File: src/rtl/exe_mem_stage_pkg.sv
// Shared memory-op encodings and helpers for the EXE->MEM stage and its store history.
package exe_mem_stage_pkg;

    localparam logic [2:0] MEM_NOP_OP = 3'd0;
    localparam logic [2:0] MEM_LB_OP  = 3'd1;
    localparam logic [2:0] MEM_LH_OP  = 3'd2;
    localparam logic [2:0] MEM_LW_OP  = 3'd3;
    localparam logic [2:0] MEM_SB_OP  = 3'd4;
    localparam logic [2:0] MEM_SH_OP  = 3'd5;
    localparam logic [2:0] MEM_SW_OP  = 3'd6;

    localparam logic [31:0] ZeroWord   = 32'h0;
    localparam logic [4:0]  NOPRegAddr = 5'h0;

    function automatic logic is_store(input logic [2:0] op);
        return (op == MEM_SB_OP) || (op == MEM_SH_OP) || (op == MEM_SW_OP);
    endfunction

    function automatic logic [3:0] store_mask(input logic [2:0] op, input logic [1:0] lo);
        logic [3:0] m;
        case (op)
            MEM_SB_OP: m = 4'b0001 << lo;
            MEM_SH_OP: m = 4'b0011 << {lo[1], 1'b0};
            MEM_SW_OP: m = 4'hF;
            default:   m = 4'h0;
        endcase
        return m;
    endfunction

endpackage

File: src/rtl/exe_mem_stage_store_history.sv
// Circular buffer of retired stores with a youngest-first, byte-mask-aware lookup.
module store_history #(
    parameter int XLEN  = 32,
    parameter int DEPTH = 4
) (
    input  logic            clk,
    input  logic            rst,
    input  logic            wr_en,
    input  logic [XLEN-1:0] wr_addr,
    input  logic [3:0]      wr_mask,
    input  logic [XLEN-1:0] wr_data,
    input  logic [XLEN-1:0] lk_addr,
    output logic            lk_hit,
    output logic            lk_partial,
    output logic [XLEN-1:0] lk_data,
    output logic [XLEN-1:0] last_addr,
    output logic [XLEN-1:0] last_data
);
    import exe_mem_stage_pkg::*;

    localparam int PW = $clog2(DEPTH);

    logic [DEPTH-1:0] vld_q, vld_d;
    logic [PW-1:0]    wr_ptr_q, wr_ptr_d;
    logic [XLEN-3:0]  word_q [DEPTH];
    logic [XLEN-3:0]  word_d [DEPTH];
    logic [3:0]       mask_q [DEPTH];
    logic [3:0]       mask_d [DEPTH];
    logic [XLEN-1:0]  data_q [DEPTH];
    logic [XLEN-1:0]  data_d [DEPTH];

    logic [PW-1:0]    lk_idx;
    logic             lk_found;
    logic [PW-1:0]    last_idx;

    always_comb begin
        vld_d    = vld_q;
        wr_ptr_d = wr_ptr_q;
        word_d   = word_q;
        mask_d   = mask_q;
        data_d   = data_q;
        if (wr_en) begin
            vld_d[wr_ptr_q]  = 1'b1;
            word_d[wr_ptr_q] = wr_addr[XLEN-1:2];
            mask_d[wr_ptr_q] = wr_mask;
            data_d[wr_ptr_q] = wr_data;
            wr_ptr_d         = wr_ptr_q + PW'(1);
        end
    end

    always_ff @(posedge clk or negedge rst) begin
        if (!rst) begin
            vld_q    <= '0;
            wr_ptr_q <= '0;
        end else begin
            vld_q    <= vld_d;
            wr_ptr_q <= wr_ptr_d;
        end
    end

    // Entry payload is qualified by vld_q, so it carries no reset.
    always_ff @(posedge clk) begin
        word_q <= word_d;
        mask_q <= mask_d;
        data_q <= data_d;
    end

    // Walk backwards from the newest slot; the first word-address match wins.
    always_comb begin
        lk_hit     = 1'b0;
        lk_partial = 1'b0;
        lk_data    = '0;
        lk_found   = 1'b0;
        lk_idx     = '0;
        for (int i = 0; i < DEPTH; i++) begin
            lk_idx = wr_ptr_q - PW'(i + 1);
            if (!lk_found && vld_q[lk_idx] && (word_q[lk_idx] == lk_addr[XLEN-1:2])) begin
                lk_found   = 1'b1;
                lk_hit     = (mask_q[lk_idx] == 4'hF);
                lk_partial = (mask_q[lk_idx] != 4'hF);
                lk_data    = data_q[lk_idx];
            end
        end
    end

    always_comb begin
        last_idx  = wr_ptr_q - PW'(1);
        last_addr = '0;
        last_data = '0;
        if (vld_q[last_idx]) begin
            last_addr = {word_q[last_idx], 2'b00};
            last_data = data_q[last_idx];
        end
    end

endmodule

File: src/rtl/exe_mem_stage.sv
// EXE->MEM pipeline register with valid/ready handshake, flush, and store-history forwarding lookup.
module exe_mem_stage #(
    parameter int XLEN   = 32,
    parameter int REG_AW = 5,
    parameter int OP_W   = 3,
    parameter int DEPTH  = 4
) (
    input  logic              clk,
    input  logic              rst,
    input  logic              exe_valid,
    output logic              exe_ready,
    input  logic              flush,
    input  logic [XLEN-1:0]   exe_pc,
    input  logic [XLEN-1:0]   exe_mem_addr,
    input  logic [XLEN-1:0]   exe_mem_data,
    input  logic [XLEN-1:0]   exe_write_data,
    input  logic [OP_W-1:0]   exe_mem_op,
    input  logic              exe_we,
    input  logic [REG_AW-1:0] exe_write_reg,
    output logic              mem_valid,
    input  logic              mem_ready,
    output logic [XLEN-1:0]   mem_pc,
    output logic [XLEN-1:0]   mem_mem_addr,
    output logic [XLEN-1:0]   mem_mem_data,
    output logic [XLEN-1:0]   mem_write_data,
    output logic [OP_W-1:0]   mem_mem_op,
    output logic              mem_we,
    output logic [REG_AW-1:0] mem_write_reg,
    input  logic [XLEN-1:0]   fwd_addr,
    output logic              fwd_hit,
    output logic              fwd_partial,
    output logic [XLEN-1:0]   fwd_data,
    output logic [XLEN-1:0]   last_store_addr,
    output logic [XLEN-1:0]   last_store_data
);
    import exe_mem_stage_pkg::*;

    logic              mem_valid_q, mem_valid_d;
    logic [XLEN-1:0]   pc_q, pc_d, addr_q, addr_d, data_q, data_d, wdata_q, wdata_d;
    logic [OP_W-1:0]   op_q, op_d;
    logic              we_q, we_d;
    logic [REG_AW-1:0] wreg_q, wreg_d;

    logic capture;
    logic retire;

    assign exe_ready = !mem_valid_q || mem_ready;
    assign capture   = exe_valid && exe_ready && !flush;
    assign retire    = mem_valid_q && mem_ready && !flush && is_store(3'(op_q));

    always_comb begin
        mem_valid_d = mem_valid_q;
        pc_d        = pc_q;
        addr_d      = addr_q;
        data_d      = data_q;
        wdata_d     = wdata_q;
        op_d        = op_q;
        we_d        = we_q;
        wreg_d      = wreg_q;
        if (flush) begin
            mem_valid_d = 1'b0;
            op_d        = OP_W'(MEM_NOP_OP);
            we_d        = 1'b0;
        end else if (capture) begin
            mem_valid_d = 1'b1;
            pc_d        = exe_pc;
            addr_d      = exe_mem_addr;
            data_d      = exe_mem_data;
            wdata_d     = exe_write_data;
            op_d        = exe_mem_op;
            we_d        = exe_we;
            wreg_d      = exe_write_reg;
        end else if (mem_ready) begin
            mem_valid_d = 1'b0;
        end
    end

    always_ff @(posedge clk or negedge rst) begin
        if (!rst) begin
            mem_valid_q <= 1'b0;
            pc_q        <= '0;
            addr_q      <= '0;
            data_q      <= '0;
            wdata_q     <= '0;
            op_q        <= OP_W'(MEM_NOP_OP);
            we_q        <= 1'b0;
            wreg_q      <= REG_AW'(NOPRegAddr);
        end else begin
            mem_valid_q <= mem_valid_d;
            pc_q        <= pc_d;
            addr_q      <= addr_d;
            data_q      <= data_d;
            wdata_q     <= wdata_d;
            op_q        <= op_d;
            we_q        <= we_d;
            wreg_q      <= wreg_d;
        end
    end

    assign mem_valid      = mem_valid_q;
    assign mem_pc         = pc_q;
    assign mem_mem_addr   = addr_q;
    assign mem_mem_data   = data_q;
    assign mem_write_data = wdata_q;
    assign mem_mem_op     = op_q;
    assign mem_we         = we_q;
    assign mem_write_reg  = wreg_q;

    store_history #(
        .XLEN  (XLEN),
        .DEPTH (DEPTH)
    ) u_hist (
        .clk        (clk),
        .rst        (rst),
        .wr_en      (retire),
        .wr_addr    (addr_q),
        .wr_mask    (store_mask(3'(op_q), addr_q[1:0])),
        .wr_data    (data_q),
        .lk_addr    (fwd_addr),
        .lk_hit     (fwd_hit),
        .lk_partial (fwd_partial),
        .lk_data    (fwd_data),
        .last_addr  (last_store_addr),
        .last_data  (last_store_data)
    );

endmodule

File: config.mk
export PLATFORM = ihp-sg13g2
export DESIGN_NAME = exe_mem_stage
export DESIGN_NICKNAME = d
export VERILOG_FILES = /design/src/rtl/exe_mem_stage_pkg.sv /design/src/rtl/exe_mem_stage_store_history.sv /design/src/rtl/exe_mem_stage.sv
export SDC_FILE = /design/constraint.sdc
export NUM_CORES = 1
export LEC_CHECK = 0
export ABC_AREA = 1
export BUFFER_PORTS_ARGS = -buffer_cell sg13g2_buf_2
export CAP_MARGIN = 10
export CORE_ASPECT_RATIO = 0.75
export CORE_MARGIN = 22
export CORE_UTILIZATION = 54
export DETAILED_ROUTE_END_ITERATION = 6
export GPL_TIMING_DRIVEN = 0
export HOLD_SLACK_MARGIN = 0.12
export PLACE_DENSITY = 0.85
export SLEW_MARGIN = 20
export SYNTH_ARGS = -nofsm -noshare
export SYNTH_HDL_FRONTEND = slang
export SYNTH_HIERARCHICAL = 1
export SYNTH_SLANG_ARGS = --single-unit
export TNS_END_PERCENT = 100
File: constraint.sdc
create_clock -name clk -period 2.47 [get_ports clk]
set_input_delay 0.741 -clock clk [delete_from_list [all_inputs] [get_ports clk]]
set_output_delay 0.741 -clock clk [all_outputs]
set_load 0.02 [all_outputs]
==> results.ini, run 1 <==
[status]
outcome = finished with violations
violations = setup timing

[worst_setup_path]
endpoint_kind = output port
cp-start-kind = flop
arrival_ns = 2.81
worstPathMaxFanout = 8
worstPathRequired_ns = 1.73
path_class = reg2out

[timing]
post-route-period-util_pct = 144
tns_ns = -50.66
setup_viol_count_final = 96
clock_skew_ns = 0.0164
slew_headroom_pct = 85.8
drv_slew = 0
hold_viol = 0
hold_ws_ns = 0.282
rsz0062_at_grt = true
finalCriticalPeriod_ns = 3.55
fin_ws_ns = -1.08
drv_fanout = 0
worst_pin_slew_ns = 0.356
fmax_mhz = 282

[routing]
vias = 34200
drt-initial-drc-count = 4565
wl_per_cell_um = 39.6
postRouteAntennaNets = 0
dr.pass1.iters = 7
drc = 0
wl_um = 193000
viasPerCell = 6.99

[logic_synthesis]
syn_area_mm2 = 0.0505
synthFlopType = dfrbpq_1
avgSynthCellArea_um2 = 13.2
yosys-top-cells-count = 1214 x nand2_1, 459 x o21ai_1, 408 x dfrbpq_1, 304 x nand3_1, 249 x inv_1
synth_area_leaders = dfrbpq_1 40%, nand2_1 17%, o21ai_1 8.2%, nand3_1 5.5%, nand2_2 3.1%
yosysTopAreaCell = dfrbpq_1
yosys_warnings = 4
yosysTopAreaCellShare_pct = 39.6
yosysUniqueCellTypes = 31
ys_seq_area_share_pct = 39.6
syn_inst = 3821
yosys_register_bits = 408
synth_most_common_cell = nand2_1

[floorplanning]
initial_utilization_pct = 54.9
n_tap_cell = 0
ios = 411
die_y_um = 309
dieArea_mm2 = 0.123
die_w_um = 397
core_area_mm2 = 0.0920
rows = 69

[clocking]
root_buffer = buf_16
clkTransAtPathRegs_ns = 0.02
cts_hold_buf = 0
cts_num_sinks = 408
clk_latency_ns = 0.31
cts_buffer_depth = 3
htreeDepth = 3
cts_tree = built
cts_buffers = 60

[power]
power.leakage_nw = 2240
ir_drop_uv = 12700
p_per_area_mw_per_mm2 = 470

[placement]
finalWeightedCongestion = 0.639
dp_hpwl_um = 142000
portBuffers = 376

[finish]
fin_nets = 5061
top_register = u_hist/data_q
antennaDiodeCount = 0
syn2layout_area_growth_pct = 30.6
top_regs = u_hist/data_q (128), u_hist/word_q (120)
largest_reg_flops = 128
multi_input_area_mm2 = 0.0251
regArea_mm2 = 0.0200
fill_cells = 3935
drive_above_1_share_pct = 23.8

[flow_run]
maxCapViolations = 0

[global_route]
grt_pass1_vias = 31100
overflow = 0
grt_usage_pct = 18.6
grt_max_degree = 9
grt_pass1_wl_um = 255000
antenna_found_initial = 0

[min_path]
min_path_type = reg2reg

[placed cells by master, fill, tap and decap left out, types with 4 or more instances in the layout]
| cell type | synthesis | routed |
|---|---|---|
| buf_1 | 137 | 279 |
| tiehi | 1 | 264 |
| a21oi_1 | 70 | 66 |
| buf_8 | 46 | 157 |
| buf_4 | 27 | 71 |
| inv_1 | 249 | 221 |
| a21o_1 | 32 | 32 |
| nor2_1 | 203 | 161 |
| inv_4 | 2 | 12 |
| buf_2 | 61 | 454 |
| inv_2 | 0 | 15 |
| nand4_1 | 141 | 141 |
| nand3_1 | 304 | 304 |
| nor3_2 | 32 | 35 |
| xnor2_1 | 30 | 30 |
| nor2_2 | 32 | 74 |
| inv_8 | 1 | 4 |
| nand2_1 | 1214 | 1184 |
| nand2_2 | 145 | 175 |
| mux2_1 | 32 | 32 |
| dfrbpq_1 | 408 | 406 |
| nand2b_1 | 83 | 83 |
| buf_16 | 29 | 144 |
| o21ai_1 | 459 | 459 |
| nor2b_1 | 60 | 45 |
| a21oi_2 | 0 | 4 |
| nor2b_2 | 0 | 15 |
| and2_1 | 8 | 8 |
[power breakdown]
group	total [mW]	internal (mW)	switching, mW
clock network	5.92	3.82	2.09
logic	14.9	6.70	8.16
registers	10.3	9.83	0.424
[layer usage]
layer | global-route usage [%] | vias to the layer above | routed length (µm)
Metal3 | 31.3 | 3828 | 83500
Metal2 | 40.0 | 15200 | 72500
Metal1 | - | 14500 | -
Metal5 | 1.02 | - | 6760
Metal4 | 3.27 | 571 | 30800
[logic make-up after synthesis]
family,count (synthesis),share of synthesized area [%]
buffers and inverters,554,11.4
xor gates and xnor gates,32,0.920
DFF,408,39.6
muxes,32,1.15
other,2,0.0287
and+or+nand+nor,2229,36.6
AOI/OAI and AO/OA,564,10.4
[area by class of cell]
class | count | share of cell area [%]
buffer | 300 | 8.23
clock buffer | 65 | 4.47
inverter | 252 | 2.30
multi-input combinational | 2857 | 38.1
sequential | 408 | 30.3
tie | 266 | 2.93
timing repair buffer | 742 | 13.7
[timing repair]
action,in CTS,in global routing
resized for setup,429,157
setup buffers,66,25
endpoints found under the setup margin,347,260
hold endpoints to repair,0,0
pin swaps,80,75
[worst paths after layout]
check	from	end	slack, ns	cells past startpoint
setup / recovery	u_hist/wr_ptr_q[0]	fwd_data[25]	-1.08	24
hold / removal	mem_pc[9]	mem_pc[9]	0.28	2
setup reg to reg	u_hist/wr_ptr_q[0]	u_hist/word_q[8]	0.34	18
hold reg to reg	mem_pc[9]	mem_pc[9]	0.28	2
max in group asynchronous	rst	mem_pc[13]	0.19	7
min in group asynchronous	rst	mem_mem_addr[7]	1.03	2
[metrics by stage]
stage               total power, mW  utilization (%)  worst slack (ns)  std cells  instance area (µm²)
finish                         31.0             71.7             -1.08       4890                66000
global route                   31.6             71.7             -1.20       4890                66000
CTS                            29.0             70.3            -0.911       4871                64700
detailed placement             21.1             63.6             -1.89       4740                58500
global placement               20.1             61.4            -0.544       4461                56500
floorplan                      17.1                -           -0.0211       4085                53000
[worst max-delay path, stage by stage, from the launching register on]
cell      delay (ns)
dfrbpq_2        0.19
buf_16          0.09
buf_16          0.07
buf_16          0.08
buf_16          0.08
buf_8           0.10
buf_16          0.08
buf_8           0.09
nand2_2         0.04
nand3_1         0.20
nand3_1         0.13
nand2_2         0.11
nor2_2          0.08
nand2_1         0.08
nor2_2          0.08
nand2_2         0.06
nor2_2          0.13
nor2_2          0.08
buf_8           0.10
buf_16          0.08
buf_16          0.07
buf_16          0.07
nand3_1         0.05
nand3_1         0.19
buf_2           0.16
Power figures use the tool's default switching activity.
==> run 2, diff against run 1 <==
--- a/config.mk
+++ b/config.mk
@@ -10,7 +10,7 @@
 export CAP_MARGIN = 10
 export CORE_ASPECT_RATIO = 0.75
 export CORE_MARGIN = 22
-export CORE_UTILIZATION = 54
+export CORE_UTILIZATION = 53
 export DETAILED_ROUTE_END_ITERATION = 6
 export GPL_TIMING_DRIVEN = 0
 export HOLD_SLACK_MARGIN = 0.12
@@ -18,6 +18,5 @@
 export SLEW_MARGIN = 20
 export SYNTH_ARGS = -nofsm -noshare
 export SYNTH_HDL_FRONTEND = slang
-export SYNTH_HIERARCHICAL = 1
 export SYNTH_SLANG_ARGS = --single-unit
 export TNS_END_PERCENT = 100
==> results.ini, run 2 <==
[timing]
tns_ns = -62.59
fmax_mhz = 265
drv_fanout = 0
clock_skew_ns = 0.0167
slew_headroom_pct = 85.0
post-route-period-util_pct = 153
worst_pin_slew_ns = 0.376
setup_viol_count_final = 154
fin_ws_ns = -1.31
rsz0062_at_grt = true
hold_viol = 0
finalCriticalPeriod_ns = 3.78
hold_ws_ns = 0.297
drv_slew = 0

[worst_setup_path]
crit_start = u_hist.wr_ptr_q[1]
cp-start-kind = flop
worstPathRequired_ns = 1.73
worstPathMaxFanout = 8
path_class = reg2out
cp_slowest_cell = buf_1
arrival_ns = 3.04
critical_path.endpoint = fwd_data[16]
crit_top_cell = buf_1
r2r-end = u_hist.data_q[15]
worstRegToRegCells = 22
endpoint_kind = output port
path_cells = buf_8 > buf_8 > buf_4 > buf_8 > buf_1 > buf_1 > buf_1 > buf_1 > buf_1 > buf_1 > o21ai_1 > nor3_2 > nor2b_1 > nand3_1 > buf_2
r2r_slack_ns = -0.10
r2r-start = u_hist.wr_ptr_q[0]
slowest_delay_ns = 0.30

[finish]
design_area_mm2 = 0.0630
layout_common_cells = 865 x nand2_1, 453 x buf_2, 407 x dfrbpq_1
layout_commonest_cell = nand2_1
fin_util_pct = 70.5
largest_reg_flops = 128
syn2layout_area_growth_pct = 30.8
drive_above_1_share_pct = 20.9
top_regs = u_hist.data_q (128), u_hist.word_q (120)
antennaDiodeCount = 0
fin_nets = 4810
fill_cells = 3866
top_register = u_hist.data_q

[power]
power.leakage_nw = 2230
ir_drop_uv = 13300
p_per_area_mw_per_mm2 = 460

[clocking]
clk_latency_ns = 0.30
cts_buffers = 60
htreeDepth = 3
cts_tree = built
root_buffer = buf_16
clkTransAtPathRegs_ns = 0.02
cts_num_sinks = 408
cts_buffer_depth = 3

[min_path]
min_path_type = reg2reg

[flow_run]
maxCapViolations = 0

[logic_synthesis]
yosys-top-cells-count = 916 x nand2_1, 412 x nor2_1, 408 x dfrbpq_1, 342 x o21ai_1
syn_area_mm2 = 0.0482
ys_seq_area_share_pct = 41.5
syn_inst = 3600
yosysTopAreaCellShare_pct = 41.5
synthFlopType = dfrbpq_1
yosysTopAreaCell = dfrbpq_1
synth_most_common_cell = nand2_1
yosys_register_bits = 408
yosysUniqueCellTypes = 30
avgSynthCellArea_um2 = 13.4
yosys_warnings = 1
synth_area_leaders = dfrbpq_1 42%, nand2_1 14%, o21ai_1 6.4%, nor2_1 6.2%, a21oi_1 5.7%

[floorplanning]
die_y_um = 305
initial_utilization_pct = 53.9
dieArea_mm2 = 0.120
ios = 411
rows = 68
core_area_mm2 = 0.0893
n_tap_cell = 0
die_w_um = 392

[global_route]
overflow = 0
grt_usage_pct = 18.3
grt_max_degree = 11
grt_pass1_vias = 29200
antenna_found_initial = 0
grt_pass1_wl_um = 244000

[routing]
postRouteAntennaNets = 0
wl_per_cell_um = 39.7
dr.pass1.iters = 6
vias = 32300
drc = 0
drt-initial-drc-count = 4236
wl_um = 184000
viasPerCell = 6.96

[status]
violations = setup timing
outcome = finished with violations

[placement]
place_area_mm2 = 0.0558
dp_hpwl_um = 136000
post-place-ws_ns = -2.46
portBuffers = 379
finalWeightedCongestion = 0.649

run 2: cell types whose count changed after synthesis, moves of 18 or more:
cell,delta
mux2_1,+82
buf_1,+18
a21oi_1,+230
inv_1,+30
nand2_2,-118
nor3_1,+29
o21ai_1,-117
buf_2,-24
nor3_2,-25
a21o_1,-31
nor2b_1,-21
nor2_1,+209
nand4_1,-140
nand2_1,-298
run 2: how the worst min path moves through the flow:
stage                       startpoint            endpoint  slack [ns]  cells after the start
floorplan              u_hist.vld_q[2]     u_hist.vld_q[2]        0.27                      2
global placement                mem_we              mem_we        0.28                      2
detailed placement   u_hist.mask_q[12]   u_hist.mask_q[12]        0.30                      2
CTS                   u_hist.mask_q[4]    u_hist.mask_q[4]        0.31                      2
global route        mem_write_data[25]  mem_write_data[25]        0.32                      1
finish                mem_mem_addr[23]   u_hist.word_q[81]        0.30                      2
run 2: logic make-up (layout without fill, tap and decap cells):
family	Yosys count	count (layout)	synth area share, %
simple gates	1846	1846	30.1
compound gates	648	648	12.2
mux	114	114	4.30
flops	408	408	41.5
other cells	2	266	0.0301
xor+xnor	31	31	0.934
buf+inv	551	1326	10.9
run 2: layout make-up:
type,count,area (µm²),share of cell area [%]
multi-input combinational,2639,23400,37.1
tie,266,1930,3.06
clock buffer,65,2950,4.68
timing repair buffer,717,8630,13.7
inverter,281,1620,2.57
sequential,408,20000,31.7
buffer,263,4490,7.12
run 2: timing repair:
| action | in CTS | in global routing |
|---|---|---|
| gates cloned | 0 | 0 |
| hold buffers | 0 | 0 |
| gates resized for setup | 390 | 176 |
| setup buffers | 54 | 44 |
| pin swaps | 78 | 39 |
| endpoints found under the setup margin | 300 | 249 |
run 2: metal layers:
| metal | track usage, % | wire [µm] | up-vias |
|---|---|---|---|
| Metal1 | - | - | 13700 |
| Metal2 | 38.2 | 69300 | 14400 |
| Metal3 | 29.9 | 77300 | 3517 |
| Metal4 | 4.27 | 29300 | 698 |
| Metal5 | 1.69 | 8440 | - |
run 2: power breakdown:
part           internal (mW)  switching (mW)  total [mW]
Sequential              9.82           0.474        10.3
Clock                   3.82            2.08        5.91
Combinational           5.58            7.21        12.8
run 2: worst max-delay path: cells and delay by family, from the launching register on:
family	cells	cell delay [ns]
AOI/OAI and AO/OA	1	0.21
and+or+nand+nor	3	0.32
DFF	1	0.18
buffers and inverters	11	2.01
run 2: stage by stage:
step / power, mW / instances
2_1_floorplan: 16.6 / 3864
3_3_place_gp: 19.5 / 4243
3_5_place_dp: 20.2 / 4485
4_1_cts: 27.5 / 4601
5_1_grt: 29.6 / 4639
6_report: 29.0 / 4639
==> run 3, diff against run 2 <==
--- a/config.mk
+++ b/config.mk
@@ -14,7 +14,7 @@
 export DETAILED_ROUTE_END_ITERATION = 6
 export GPL_TIMING_DRIVEN = 0
 export HOLD_SLACK_MARGIN = 0.12
-export PLACE_DENSITY = 0.85
+export PLACE_DENSITY_LB_ADDON = 0.15
 export SLEW_MARGIN = 20
 export SYNTH_ARGS = -nofsm -noshare
 export SYNTH_HDL_FRONTEND = slang
==> constraint.sdc (replaced) <==
create_clock -name clk -period 2.47 [get_ports clk]
set_input_delay 0.741 -clock clk [delete_from_list [all_inputs] [get_ports clk]]
set_output_delay 0.741 -clock clk [all_outputs]
set_load 0.005 [all_outputs]
==> results.ini, run 3 (synthesis results as in run 2) <==
[worst_setup_path]
endpoint_kind = output port
cp-start-kind = flop
worstPathRequired_ns = 1.73
crit_top_cell = buf_16
path_class = reg2out
arrival_ns = 2.79
cp_slowest_cell = dfrbpq_2
slowest_delay_ns = 0.20
worstPathMaxFanout = 8

[floorplanning]
die_y_um = 305
initial_utilization_pct = 53.9
rows = 68
core_area_mm2 = 0.0893
dieArea_mm2 = 0.120
die_w_um = 392
n_tap_cell = 0
ios = 411

[timing]
drv_slew = 0
tns_ns = -51.85
hold_viol = 0
rsz0062_at_grt = true
finalCriticalPeriod_ns = 3.53
drv_fanout = 0
fin_ws_ns = -1.06
fmax_mhz = 283
worst_pin_slew_ns = 0.455
slew_headroom_pct = 81.9
clock_skew_ns = 0.00975
post-route-period-util_pct = 143
setup_viol_count_final = 66
hold_ws_ns = 0.304

[global_route]
grt_max_degree = 9
overflow = 0
grt_usage_pct = 17.4
grt_pass1_wl_um = 231000
grt_pass1_vias = 28000
antenna_found_initial = 0

[finish]
syn2layout_area_growth_pct = 28.0
layout_common_cells = 889 x nand2_1, 475 x buf_2, 407 x dfrbpq_1
top_regs = u_hist.data_q (128), u_hist.word_q (120)
fin_nets = 4808
multi_input_area_mm2 = 0.0232
regArea_mm2 = 0.0200
fill_cells = 4371
largest_reg_flops = 128
drive_above_1_share_pct = 19.0
antennaDiodeCount = 0
layout_commonest_cell = nand2_1
top_register = u_hist.data_q

[clocking]
root_buffer = buf_16
htreeDepth = 3
cts_tree = built
cts_num_sinks = 408
clkTransAtPathRegs_ns = 0.03
clk_latency_ns = 0.30
cts_hold_buf = 0
cts_buffers = 60
cts_buffer_depth = 3

[routing]
dr.pass1.iters = 5
drt-initial-drc-count = 2578
wl_um = 167000
viasPerCell = 6.31
vias = 29200
postRouteAntennaNets = 0
drc = 0
wl_per_cell_um = 36.0

[placement]
finalWeightedCongestion = 0.654
post-place-ws_ns = -2.17
portBuffers = 379
dp_hpwl_um = 137000

[power]
power.leakage_nw = 2200
ir_drop_uv = 20400
p_per_area_mw_per_mm2 = 446

[status]
outcome = finished with violations
violations = setup timing

[min_path]
min_path_type = reg2reg

[flow_run]
maxCapViolations = 0

## run 3: metal layers
metal / part of all wire [%] / GRT usage (%) / vias to the layer above / routed length (µm)
Metal1: - / - / 13700 / -
Metal2: 39 / 34.4 / 13400 / 64900
Metal3: 50 / 32.6 / 1872 / 82700
Metal4: 8.1 / 1.49 / 331 / 13600
Metal5: 3.5 / 1.35 / - / 5790
## run 3: final timing paths
path / slack (ns) / to / cells past startpoint / startpoint
worst max-delay path: -1.06 / fwd_data[27] / 25 / u_hist.wr_ptr_q[0]
worst min-delay path: 0.30 / u_hist.data_q[115] / 2 / mem_mem_data[19]
max in group asynchronous: 0.48 / mem_pc[5] / 6 / rst
worst min register to register: 0.30 / u_hist.data_q[115] / 2 / mem_mem_data[19]
worst max register to register: 0.05 / u_hist.word_q[105] / 22 / u_hist.wr_ptr_q[0]
min in group asynchronous: 0.96 / u_hist.vld_q[0] / 2 / rst
## run 3: final cells by class
| class | instances | share of cell area [%] |
|---|---|---|
| buffer | 267 | 6.68 |
| clock buffer | 65 | 4.78 |
| inverter | 281 | 2.54 |
| multi-input combinational | 2639 | 37.6 |
| sequential | 408 | 32.4 |
| tie | 266 | 3.13 |
| timing repair buffer | 711 | 12.8 |
## run 3: power breakdown
| part | switching, mW | internal (mW) | total [mW] |
|---|---|---|---|
| Combinational | 6.19 | 5.21 | 11.4 |
| Clock | 2.04 | 3.82 | 5.86 |
| Sequential | 0.450 | 9.82 | 10.3 |
## run 3: what timing repair did
action | CTS | global route
gates resized for setup | 335 | 110
setup endpoints to repair | 257 | 224
setup buffers | 53 | 38
cloned | 0 | 0
pin swaps | 70 | 44
hold endpoints to repair | 0 | 0
## run 3: through the flow
stage	power, mW	area [µm²]	util, %	cells
2_1_floorplan	16.0	50100	-	3864
3_3_place_gp	19.0	53600	60.0	4243
3_5_place_dp	19.6	55300	62.0	4489
4_1_cts	26.7	60700	68.0	4607
5_1_grt	28.3	61600	69.0	4637
6_report	27.5	61600	69.0	4637
## run 3: worst max-delay path: cells and delay by family (launching register included)
kind | cells | cell delay [ns]
buffers and inverters | 13 | 1.08
DFF | 1 | 0.20
and+or+nand+nor | 12 | 1.19
